==> src/rtl/wave_pkg.sv <==
// Shared types and default sizes for the wavetable reader.
package wave_pkg;

   localparam int PHASE_SIZE_DEF = 24;
   localparam int FRAC_SIZE_DEF  = 8;

   typedef enum logic [1:0] {
      IDLE,
      ISSUE,
      CAPTURE,
      OUT
   } state_t;

endpackage

==> src/rtl/wave_lerp.sv <==
// Combinational linear interpolation between two signed table samples.
// The result is d1 + floor((d2-d1)*frac / 2^FRAC_SIZE), wrapped to DATA_SIZE bits.
module wave_lerp #(
   parameter int DATA_SIZE = 8,
   parameter int FRAC_SIZE = 8
) (
   input  logic signed [DATA_SIZE-1:0] i_d1,
   input  logic signed [DATA_SIZE-1:0] i_d2,
   input  logic        [FRAC_SIZE-1:0] i_frac,
   output logic signed [DATA_SIZE-1:0] o_sample
);

   localparam int PROD_SIZE = DATA_SIZE + FRAC_SIZE + 2;

   logic signed [DATA_SIZE:0]   w_diff;
   logic signed [PROD_SIZE-1:0] w_diffExt;
   logic signed [PROD_SIZE-1:0] w_fracExt;
   logic signed [PROD_SIZE-1:0] w_prod;

   // The difference needs one extra bit so a full-scale swing cannot overflow.
   assign w_diff    = {i_d2[DATA_SIZE-1], i_d2} - {i_d1[DATA_SIZE-1], i_d1};

   // Both operands are widened to the product width so the multiply is exact.
   assign w_diffExt = {{(FRAC_SIZE+1){w_diff[DATA_SIZE]}}, w_diff};
   assign w_fracExt = {{(DATA_SIZE+2){1'b0}}, i_frac};
   assign w_prod    = w_diffExt * w_fracExt;

   // Arithmetic shift floors toward minus infinity; the sum wraps without saturation.
   assign o_sample  = i_d1 + DATA_SIZE'(w_prod >>> FRAC_SIZE);

endmodule

==> src/rtl/wave_reader.sv <==
// Phase-accumulating wavetable reader with linear interpolation and a
// valid/ready output. One sample is produced every three cycles: ISSUE
// presents the addresses, CAPTURE interpolates the returned table data,
// OUT holds the sample until it is accepted.
module wave_reader
   import wave_pkg::*;
#(
   parameter int ADDRESS_SIZE = 8,
   parameter int DATA_SIZE    = 8,
   parameter int PHASE_SIZE   = PHASE_SIZE_DEF,
   parameter int FRAC_SIZE    = FRAC_SIZE_DEF
) (
   input  logic                        i_clk,
   input  logic                        i_res,
   input  logic                        i_en,
   input  logic        [PHASE_SIZE-1:0] i_step,
   input  logic                        i_sync,
   output logic      [ADDRESS_SIZE-1:0] o_addr1,
   output logic      [ADDRESS_SIZE-1:0] o_addr2,
   input  logic signed  [DATA_SIZE-1:0] i_data1,
   input  logic signed  [DATA_SIZE-1:0] i_data2,
   output logic signed  [DATA_SIZE-1:0] o_sample,
   output logic                        o_valid,
   input  logic                        i_ready
);

   // PHASE_SIZE must be at least ADDRESS_SIZE + FRAC_SIZE so the fraction
   // field sits entirely below the address field.

   state_t                       r_state;
   state_t                       w_nextState;
   logic        [PHASE_SIZE-1:0] r_phase;
   logic         [FRAC_SIZE-1:0] r_frac;
   logic signed  [DATA_SIZE-1:0] r_sample;
   logic signed  [DATA_SIZE-1:0] w_lerp;
   logic                         w_issue;
   logic                         w_capture;

   assign o_addr1  = r_phase[PHASE_SIZE-1 -: ADDRESS_SIZE];
   assign o_addr2  = o_addr1 + ADDRESS_SIZE'(1);
   assign o_sample = r_sample;

   wave_lerp #(
      .DATA_SIZE (DATA_SIZE),
      .FRAC_SIZE (FRAC_SIZE)
   ) u_lerp (
      .i_d1     (i_data1),
      .i_d2     (i_data2),
      .i_frac   (r_frac),
      .o_sample (w_lerp)
   );

   // Next-state decode plus the per-state strobes and the valid flag.
   always_comb begin
      w_nextState = r_state;
      w_issue     = 1'b0;
      w_capture   = 1'b0;
      o_valid     = 1'b0;
      case (r_state)
         IDLE: begin
            if (i_en) w_nextState = ISSUE;
         end
         ISSUE: begin
            w_issue     = 1'b1;
            w_nextState = CAPTURE;
         end
         CAPTURE: begin
            w_capture   = 1'b1;
            w_nextState = OUT;
         end
         OUT: begin
            o_valid = 1'b1;
            if (i_ready) w_nextState = i_en ? ISSUE : IDLE;
         end
         default: w_nextState = IDLE;
      endcase
   end

   // State register.
   always_ff @(posedge i_clk) begin
      if (i_res) r_state <= IDLE;
      else       r_state <= w_nextState;
   end

   // Phase accumulator; a sync pulse clears it and beats the ISSUE increment.
   always_ff @(posedge i_clk) begin
      if (i_res)        r_phase <= '0;
      else if (i_sync)  r_phase <= '0;
      else if (w_issue) r_phase <= r_phase + i_step;
   end

   // Fraction is captured alongside the addresses so it matches the returned data.
   always_ff @(posedge i_clk) begin
      if (i_res)        r_frac <= '0;
      else if (w_issue) r_frac <= r_phase[PHASE_SIZE-ADDRESS_SIZE-1 -: FRAC_SIZE];
   end

   // Output sample register, loaded once per sample and held through OUT.
   always_ff @(posedge i_clk) begin
      if (i_res)          r_sample <= '0;
      else if (w_capture) r_sample <= w_lerp;
   end

endmodule

==> config.mk <==
export PLATFORM = asap7
export DESIGN_NAME = wave_reader
export DESIGN_NICKNAME = d
export VERILOG_FILES = /design/src/rtl/wave_pkg.sv /design/src/rtl/wave_lerp.sv /design/src/rtl/wave_reader.sv
export SDC_FILE = /design/constraint.sdc
export NUM_CORES = 1
export LEC_CHECK = 0
export BUFFER_PORTS_ARGS = -buffer_cell BUFx2_ASAP7_75t_R
export CAP_MARGIN = 20
export CORE_UTILIZATION = 47
export CORNER = TC
export DETAILED_ROUTE_END_ITERATION = 8
export PLACE_DENSITY_LB_ADDON = 0.2
export SLEW_MARGIN = 10
export SYNTH_ARGS = -nofsm -noshare
export SYNTH_HDL_FRONTEND = slang
export SYNTH_SLANG_ARGS = --single-unit
==> constraint.sdc <==
# times in ps, capacitances in fF
create_clock -name i_clk -period 3130 [get_ports i_clk]
set_input_delay 626 -clock i_clk [delete_from_list [all_inputs] [get_ports i_clk]]
set_output_delay 626 -clock i_clk [all_outputs]
set_load 5 [all_outputs]
==> impl_metrics.py, run 1 <==
metrics = {
    "synthesis": {
        "syn_area_um2": 88.8,
        "yosysMostFrequentCell": "INVx1",
        "synth_fp_nets": 880,
        "netlist_instances": 777,
        "async_reset_ff_share_pct": 0,
        "ys_ff_latch": 42,
        "synth_area_leader_cell": "DFFHQNx1",
        "synth_top_area_share_pct": 13.8,
        "yosysUniqueCellTypes": 44,
        "avgSynthCellArea_um2": 0.114,
        "synth_warnings": 1,
        "synth_seq_area_share_pct": 13.8,
        "synth_common_cells": "153 x INVx1, 60 x XNOR2x2, 58 x FAx1",
        "yosys-top-cells-area": "DFFHQNx1 14%, FAx1 13%, XNOR2x2 11%, INVx1 7.5%, MAJx2 5.0%",
        "ys_dominant_reg_cell": "DFFHQNx1",
    },
    "setup_path": {
        "cp.depth": 30,
        "cp-start-kind": "input port",
        "slowest_stage": "FAx1",
        "worstPathArrival_ps": 1866,
        "cp_num_buf_inv": 4,
        "crit_fanout": 13,
        "ff2ff_path_depth": 22,
        "cp_top_family": "adder cells",
        "crit_path_end_kind": "register",
        "max_stage_delay_ps": 212,
        "path_class": "input port to register",
        "crit_required_ps": 3184,
    },
    "cells_and_area": {
        "nFillCells": 1067,
        "syn2layout_area_growth_pct": 6.47,
        "multi_input_area_um2": 66.5,
        "drive_gt1_share_pct": 38.6,
        "finalNetCount": 913,
        "final_util_pct": 51.0,
        "fin_cells": 911,
        "n_antenna_cell": 0,
        "seqCellArea_um2": 12.2,
    },
    "clocking": {
        "hold_buffers": 0,
        "clock-root-buffer": "BUFx4",
        "htree_levels": 2,
        "clk_latency_ps": 57,
        "postCtsSetupBuffers": 0,
        "path_clk_slew_ps": 25,
        "cts_buffer_depth": 2,
        "cts_tree": "done",
        "cts_inserted_buffers": 5,
        "clock-sinks": 42,
        "cts_resized": 0,
    },
    "global_route": {
        "grt_overflow": 0,
        "grt_max_degree": 31,
        "grt_pass1_vias": 6161,
        "grt_pass1_wl_um": 2820,
        "track_usage_pct": 8.57,
    },
    "drt": {
        "via_per_inst": 6.87,
        "ant_nets": 0,
        "drt_iter0_markers": 137,
        "avgRoutedWirePerCell_um": 1.88,
        "dr.pass1.iters": 4,
        "num_vias": 6261,
        "routed_wirelength_um": 1710,
        "post-route-drc-count": 0,
    },
    "floorplanning": {
        "io_pins": 70,
        "initial_core_util_pct": 47.9,
        "rows": 50,
        "die_h_um": 15.7,
        "dieWidth_um": 15.7,
        "core_area_um2": 185,
        "die_area_um2": 248,
    },
    "timing": {
        "fin_crit_sh_pct": 57.9,
        "rsz0062_at_grt": "false",
        "finalSetupTns_ps": 0,
        "slew_viol_final": 0,
        "worst_slack_ps": 1317,
        "finalHoldViolations": 0,
        "finalSetupViolCount": 0,
        "min_period_ps": 1813,
        "worst_pin_slew_ps": 277,
        "fin_skew_ps": 3.24,
        "slew_headroom_pct": 13.5,
        "fmax_mhz": 552,
    },
    "power": {
        "vdd_drop_max_uv": 421,
        "fin_total_pwr_uw": 106,
        "powerDensity_mw_per_mm2": 1120,
        "power.leakage_uw": 0.0825,
    },
    "placement": {
        "dp.final_hpwl_um": 1420,
        "io_buffers": 69,
        "placed_cells": 903,
        "pre_cts_ws_ps": 1263,
        "gp_congestion": 0.591,
    },
    "flow_run": {
        "cap_viol_max_count": 0,
    },
    "run_status": {
        "outcome": "finished, final reports clean",
    },
    "min_path": {
        "min_path_cells": 2,
        "worstHoldPathType": "register to register",
    },
}
## flip-flops by register name, summed over array words and instances, names as in the netlist
name	cells
r_state	2
r_frac	8
o_sample	8
r_phase	24
## worst reg2reg max path: cells and delay by family, from the launching register on
kind,cells,stage delay (ps)
buffers and inverters,3,79
flip-flops,1,90
adder cells (fa/ha/maj),5,286
AND/OR/NAND/NOR,4,142
XOR/XNOR,4,131
AO/OA/AOI/OAI,6,200
## final timing paths
| path | slack, ps | start | endpoint |
|---|---|---|---|
| worst max-delay path | 1317 | i_data1[2] | o_sample[6] |
| worst min-delay path | 69 | r_phase[11] | r_phase[11] |
| worst max register to register | 2200 | r_frac[0] | o_sample[6] |
| worst min register to register | 69 | r_phase[11] | r_phase[11] |
## cell families after synthesis
group	after synthesis	share of synthesized area [%]
xor gates and xnor gates	88	16.0
DFF	42	13.8
and+or+nand+nor	245	24.8
AOI/OAI and AO/OA	112	15.7
buffers and inverters	198	11.3
adders and majority gates	92	18.4
## metal layers
| layer | GRT usage [%] | wire length [um] | vias up |
|---|---|---|---|
| M1 | - | - | 2406 |
| M2 | 18.8 | 624 | 3498 |
| M5 | 1.86 | 52 | 0 |
| M6 | 0 | 0 | 0 |
| M4 | 1.74 | 133 | 44 |
| M7 | 0 | 0 | - |
| M3 | 18.8 | 899 | 313 |
## layout by cell type, fill, tap and decap left out, types with 2 or more instances in the layout
| cell | instances |
|---|---|
| AND2x2 | 43 |
| AND3x1 | 36 |
| AND4x1 | 6 |
| AND5x1 | 5 |
| AO21x1 | 19 |
| AO221x1 | 8 |
| AO31x2 | 2 |
| AO32x1 | 2 |
| AOI21x1 | 7 |
| AOI221x1 | 2 |
| AOI22x1 | 2 |
| BUFx10 | 2 |
| BUFx2 | 69 |
| BUFx4 | 5 |
| DFFHQNx1 | 42 |
| FAx1 | 58 |
| INVx1 | 153 |
| MAJx2 | 34 |
| NAND2x1 | 33 |
| NOR2x1 | 48 |
| OA211x2 | 25 |
| OA21x2 | 12 |
| OA221x2 | 2 |
| OA22x2 | 3 |
| OA31x2 | 3 |
| OAI21x1 | 20 |
| OR2x2 | 22 |
| OR3x1 | 42 |
| OR4x1 | 3 |
| XNOR2x1 | 9 |
| XNOR2x2 | 60 |
| XOR2x2 | 19 |
## through the flow
step,hold slack (ps),area (um2)
floorplan,63.7,88.8
global placement,67.3,93.5
detailed placement,67.3,93.5
CTS,68.6,94.5
global route,70.5,94.5
finish,68.6,94.5
## power by group
part | internal [uW] | leakage [uW] | switching (uW)
clock network | 5.70 | 0.00129 | 5.52
registers | 17.8 | 0.00931 | 1.96
logic | 34.9 | 0.0719 | 39.6
## area by class of cell
type,instances,area share [%]
timing repair buffer,70,5.41
inverter,154,7.14
clock inverter,1,0.0771
tap,100,3.08
multi-input combinational,537,70.4
sequential,42,13.0
clock buffer,7,0.972
Note: power is estimated with default switching activity, not from simulation.
==> run 2: changes to the inputs <==
==> constraint.sdc (replaced) <==
# times in ps, capacitances in fF
create_clock -name i_clk -period 1820 [get_ports i_clk]
set_input_delay 364 -clock i_clk [delete_from_list [all_inputs] [get_ports i_clk]]
set_output_delay 364 -clock i_clk [all_outputs]
set_load 5 [all_outputs]
==> impl_metrics.py, run 2 (same netlist as run 1, synthesis figures left out) <==
metrics = {
    "timing": {
        "fmax_mhz": 646,
        "finalSetupTns_ps": 0,
        "slew_headroom_pct": 17.6,
        "slew_viol_final": 0,
        "min_period_ps": 1548,
        "finalSetupViolCount": 0,
        "worst_pin_slew_ps": 264,
        "fin_skew_ps": 4.41,
        "fin_hold_ws_ps": 67.5,
        "finalHoldViolations": 0,
        "rsz0062_at_grt": "false",
        "fin_crit_sh_pct": 85.0,
    },
    "drt": {
        "via_per_inst": 6.86,
        "drt_iter0_markers": 123,
        "ant_nets": 0,
        "avgRoutedWirePerCell_um": 1.85,
        "num_vias": 6260,
        "routed_wirelength_um": 1690,
        "dr.pass1.iters": 4,
        "post-route-drc-count": 0,
    },
    "setup_path": {
        "crit_fanout": 13,
        "max_stage_delay_ps": 210,
        "path_class": "input port to register",
        "slowest_stage": "FAx1",
        "cp-start-kind": "input port",
        "worstPathArrival_ps": 1604,
        "crit_path_end_kind": "register",
        "reg2reg_slack_ps": 895,
        "crit_required_ps": 1876,
    },
    "placement": {
        "dp.final_hpwl_um": 1420,
        "placed_cells": 904,
        "gp_congestion": 0.588,
        "placed_area_um2": 93.6,
        "io_buffers": 69,
    },
    "min_path": {
        "worstHoldPathType": "register to register",
    },
    "global_route": {
        "grt_max_degree": 31,
        "grt_overflow": 0,
        "grt_pass1_vias": 6164,
        "grt_pass1_wl_um": 2780,
        "track_usage_pct": 8.45,
    },
    "cells_and_area": {
        "final_common_cell": "INVx1",
        "syn2layout_area_growth_pct": 6.88,
        "fin_cells": 912,
        "regMostFlops": "r_phase",
        "finalNetCount": 914,
        "largest_reg_flops": 24,
        "nFillCells": 1038,
        "layout_common_cells": "153 x INVx1, 69 x BUFx2, 60 x XNOR2x2",
        "n_antenna_cell": 0,
        "fin_area_um2": 94.9,
        "drive_gt1_share_pct": 38.7,
    },
    "clocking": {
        "cts_buffer_depth": 2,
        "cts_inserted_buffers": 5,
        "cts_tree": "done",
        "clk_latency_ps": 58,
        "htree_levels": 2,
        "clock-root-buffer": "BUFx4",
        "path_clk_slew_ps": 28,
        "clock-sinks": 42,
        "hold_buffers": 0,
        "cts_resized": 0,
        "postCtsSetupBuffers": 0,
    },
    "floorplanning": {
        "die_area_um2": 248,
        "dieWidth_um": 15.7,
        "rows": 50,
        "core_area_um2": 185,
        "io_pins": 70,
        "initial_core_util_pct": 47.9,
        "die_h_um": 15.7,
    },
    "power": {
        "power.leakage_uw": 0.0831,
        "vdd_drop_max_uv": 677,
        "fin_total_pwr_uw": 186,
        "powerDensity_mw_per_mm2": 1960,
    },
    "flow_run": {
        "cap_viol_max_count": 0,
    },
    "run_status": {
        "outcome": "finished, final reports clean",
    },
}
## run 2: path summary, 6_finish.rpt
kind | start | endpoint | cells after the start
setup / recovery | i_data1[2] | o_sample[6] | 30
hold / removal | o_sample[4] | o_sample[4] | 2
setup reg to reg | r_frac[0] | o_sample[6] | 22
hold reg to reg | o_sample[4] | o_sample[4] | 2
## run 2: layout make-up
cell class / instances / area (um2) / area share, %
Multi-Input combinational cell: 537 / 66.5 / 70.1
Sequential cell: 42 / 12.2 / 12.9
Inverter: 154 / 6.75 / 7.11
Timing Repair Buffer: 71 / 5.21 / 5.49
Tap cell: 100 / 2.92 / 3.07
Clock buffer: 8 / 1.27 / 1.34
## run 2: metrics by stage
stage	util (%)	setup WS (ps)
6_report	51.2	272
5_1_grt	51.2	236
4_1_cts	51.2	281
3_5_place_dp	50.6	218
3_3_place_gp	50.6	238
2_1_floorplan	-	450
## run 2: metal layers
metal	part of all wire (%)	track usage (%)	wire length, um	up-vias
M6	0	0	0	0
M3	53	18.7	890	316
M5	2.6	1.66	44	0
M7	0	0	0	-
M4	7.9	1.85	133	43
M2	37	18.4	620	3497
M1	-	-	-	2404
## run 2: critical path, delay by kind of cell
kind                       cells  cell delay, ps
and+or+nand+nor                5             171
AOI/OAI and AO/OA              7             238
xor gates and xnor gates       4             136
adders and majority gates     10             608
buffers and inverters          4              81
## run 2: power breakdown
| part | internal, uW | switching [uW] | total (uW) | leakage [uW] |
|---|---|---|---|---|
| Sequential | 30.6 | 3.32 | 33.9 | 0.00931 |
| Clock | 13.7 | 9.73 | 23.5 | 0.00176 |
| Combinational | 60.1 | 68.1 | 128 | 0.0720 |
| Total | 104 | 81.1 | 186 | 0.0831 |
==> run 3: changes to the inputs <==
--- a/config.mk
+++ b/config.mk
@@ -7,6 +7,8 @@
 export LEC_CHECK = 0
 export BUFFER_PORTS_ARGS = -buffer_cell BUFx2_ASAP7_75t_R
 export CAP_MARGIN = 20
+export CELL_PAD_IN_SITES_DETAIL_PLACEMENT = 0
+export CELL_PAD_IN_SITES_GLOBAL_PLACEMENT = 1
 export CORE_UTILIZATION = 47
 export CORNER = TC
 export DETAILED_ROUTE_END_ITERATION = 8
==> impl_metrics.py, run 3 (same netlist as run 1, synthesis figures left out) <==
metrics = {
    "clocking": {
        "clock-root-buffer": "BUFx4",
        "clk_latency_ps": 58,
        "cts_tree": "done",
        "hold_buffers": 0,
        "cts_inserted_buffers": 5,
        "htree_levels": 2,
        "cts_resized": 0,
        "clock-sinks": 42,
        "postCtsSetupBuffers": 0,
        "path_clk_slew_ps": 25,
        "cts_buffer_depth": 2,
    },
    "global_route": {
        "grt_overflow": 0,
        "track_usage_pct": 8.79,
        "grt_pass1_wl_um": 2890,
        "grt_pass1_vias": 6200,
        "grt_max_degree": 31,
    },
    "drt": {
        "wl_m4_um": 110,
        "drt-m2-wl_um": 666,
        "num_vias": 6246,
        "wl_m3_um": 917,
        "routed_wirelength_um": 1750,
        "via_per_inst": 6.85,
        "ant_nets": 0,
        "avgRoutedWirePerCell_um": 1.92,
        "post-route-drc-count": 0,
        "drt_iter0_markers": 186,
        "dr.pass1.iters": 4,
    },
    "placement": {
        "dp.final_hpwl_um": 1450,
        "gp_congestion": 0.592,
        "pre_cts_ws_ps": 211,
        "io_buffers": 69,
        "placed_cells": 904,
    },
    "min_path": {
        "whs_endpoint": "o_sample[4]",
        "hp-start": "o_sample[4]",
        "min_path_cells": 2,
        "worstHoldPathType": "register to register",
    },
    "cells_and_area": {
        "final_common_cell": "INVx1",
        "nFillCells": 1047,
        "fin_cells": 912,
        "multi_input_area_um2": 66.5,
        "n_antenna_cell": 0,
        "layout_common_cells": "153 x INVx1, 69 x BUFx2, 60 x XNOR2x2",
        "regMostFlops": "r_phase",
        "seqCellArea_um2": 12.2,
        "syn2layout_area_growth_pct": 6.57,
        "drive_gt1_share_pct": 38.7,
        "largest_reg_flops": 24,
        "finalNetCount": 914,
    },
    "setup_path": {
        "worstPathArrival_ps": 1611,
        "cp_num_buf_inv": 4,
        "path_class": "input port to register",
        "crit_required_ps": 1874,
        "max_stage_delay_ps": 206,
        "r2r-start": "r_frac[0]",
        "timing.rr.end": "o_sample[6]",
        "cp_top_family": "adder cells",
        "slowest_stage": "FAx1",
        "crit_fanout": 13,
        "reg2reg_slack_ps": 884,
        "crit_path_end_kind": "register",
        "ff2ff_path_depth": 22,
        "cp-start-kind": "input port",
    },
    "floorplanning": {
        "io_pins": 70,
        "rows": 50,
        "dieWidth_um": 15.7,
        "core_area_um2": 185,
        "initial_core_util_pct": 47.9,
        "die_area_um2": 248,
        "die_h_um": 15.7,
    },
    "power": {
        "p_clk_share_pct": 10.6,
        "switching_share_pct": 44.8,
        "power_frac_comb_pct": 70.8,
        "p_int_uw": 100,
        "p_switching_uw": 81.7,
        "p_seq_share_pct": 18.6,
        "power.leakage_uw": 0.0826,
        "vdd_drop_max_uv": 529,
        "powerDensity_mw_per_mm2": 1930,
    },
    "timing": {
        "min_period_ps": 1558,
        "slew_headroom_pct": 16.5,
        "slew_viol_final": 0,
        "finalSetupViolCount": 0,
        "rsz0062_at_grt": "false",
        "finalSetupTns_ps": 0,
        "fmax_mhz": 642,
        "fin_skew_ps": 3.89,
        "worst_pin_slew_ps": 267,
        "finalHoldViolations": 0,
        "fin_crit_sh_pct": 85.6,
        "worst_slack_ps": 262,
    },
    "run_status": {
        "outcome": "finished, final reports clean",
    },
    "flow_run": {
        "cap_viol_max_count": 0,
    },
}
[run 3: cell count changes in the layout (fill, tap and decap cells not counted), sizes merged]
cell  delta
BUF      -1
INV      +1
[run 3: power by group through the flow]
stage          combinational (uW)  sequential, uW  clock [uW]
2_1_floorplan                 117            32.7           0
3_3_place_gp                  128            35.1           0
3_5_place_dp                  129            35.1           0
4_1_cts                       129            33.9        19.7
5_1_grt                       135            34.1        20.4
6_report                      129            33.9        19.3
[run 3: routing by layer]
| layer | part of all wire (%) | up-vias | track usage, % |
|---|---|---|---|
| M1 | - | 2408 | - |
| M2 | 38 | 3523 | 19.7 |
| M3 | 52 | 265 | 19.1 |
| M4 | 6.3 | 50 | 1.52 |
| M5 | 3.3 | 0 | 1.99 |
| M6 | 0 | 0 | 0 |
| M7 | 0 | - | 0 |
[run 3: layout make-up]
| class | count | share of cell area, % |
|---|---|---|
| sequential | 42 | 12.9 |
| clock inverter | 1 | 0.0771 |
| inverter | 154 | 7.14 |
| timing repair buffer | 71 | 5.50 |
| tap | 100 | 3.08 |
| clock buffer | 7 | 0.971 |
| multi-input combinational | 537 | 70.3 |
[run 3: tightest hold or removal path: stages, from the launching register on]
cell and delay (ps):
DFFHQNx1 56, AO21x1 19, AOI21x1 9
[run 3: through the flow]
stage	hold slack, ps	area (um2)	util (%)	total power, uW
final	68.4	94.6	51.1	182
after global routing	68.9	94.6	51.1	189
after global placement	67.6	93.6	50.6	163
after floorplan	63.7	88.8	-	150
after CTS	67.7	94.6	51.1	183
after detailed placement	66.6	93.6	50.6	164
[run 3: worst max path at each step]
stage | from | end | slack [ps] | depth (start not counted)
finish | i_data1[2] | o_sample[6] | 262 | 30
CTS | i_data1[2] | o_sample[6] | 272 | 30
detailed placement | i_data1[2] | o_sample[6] | 211 | 30
global placement | i_data1[2] | o_sample[6] | 238 | 30
global route | i_data1[2] | o_sample[6] | 220 | 30
floorplan | i_data2[0] | o_sample[6] | 450 | 31
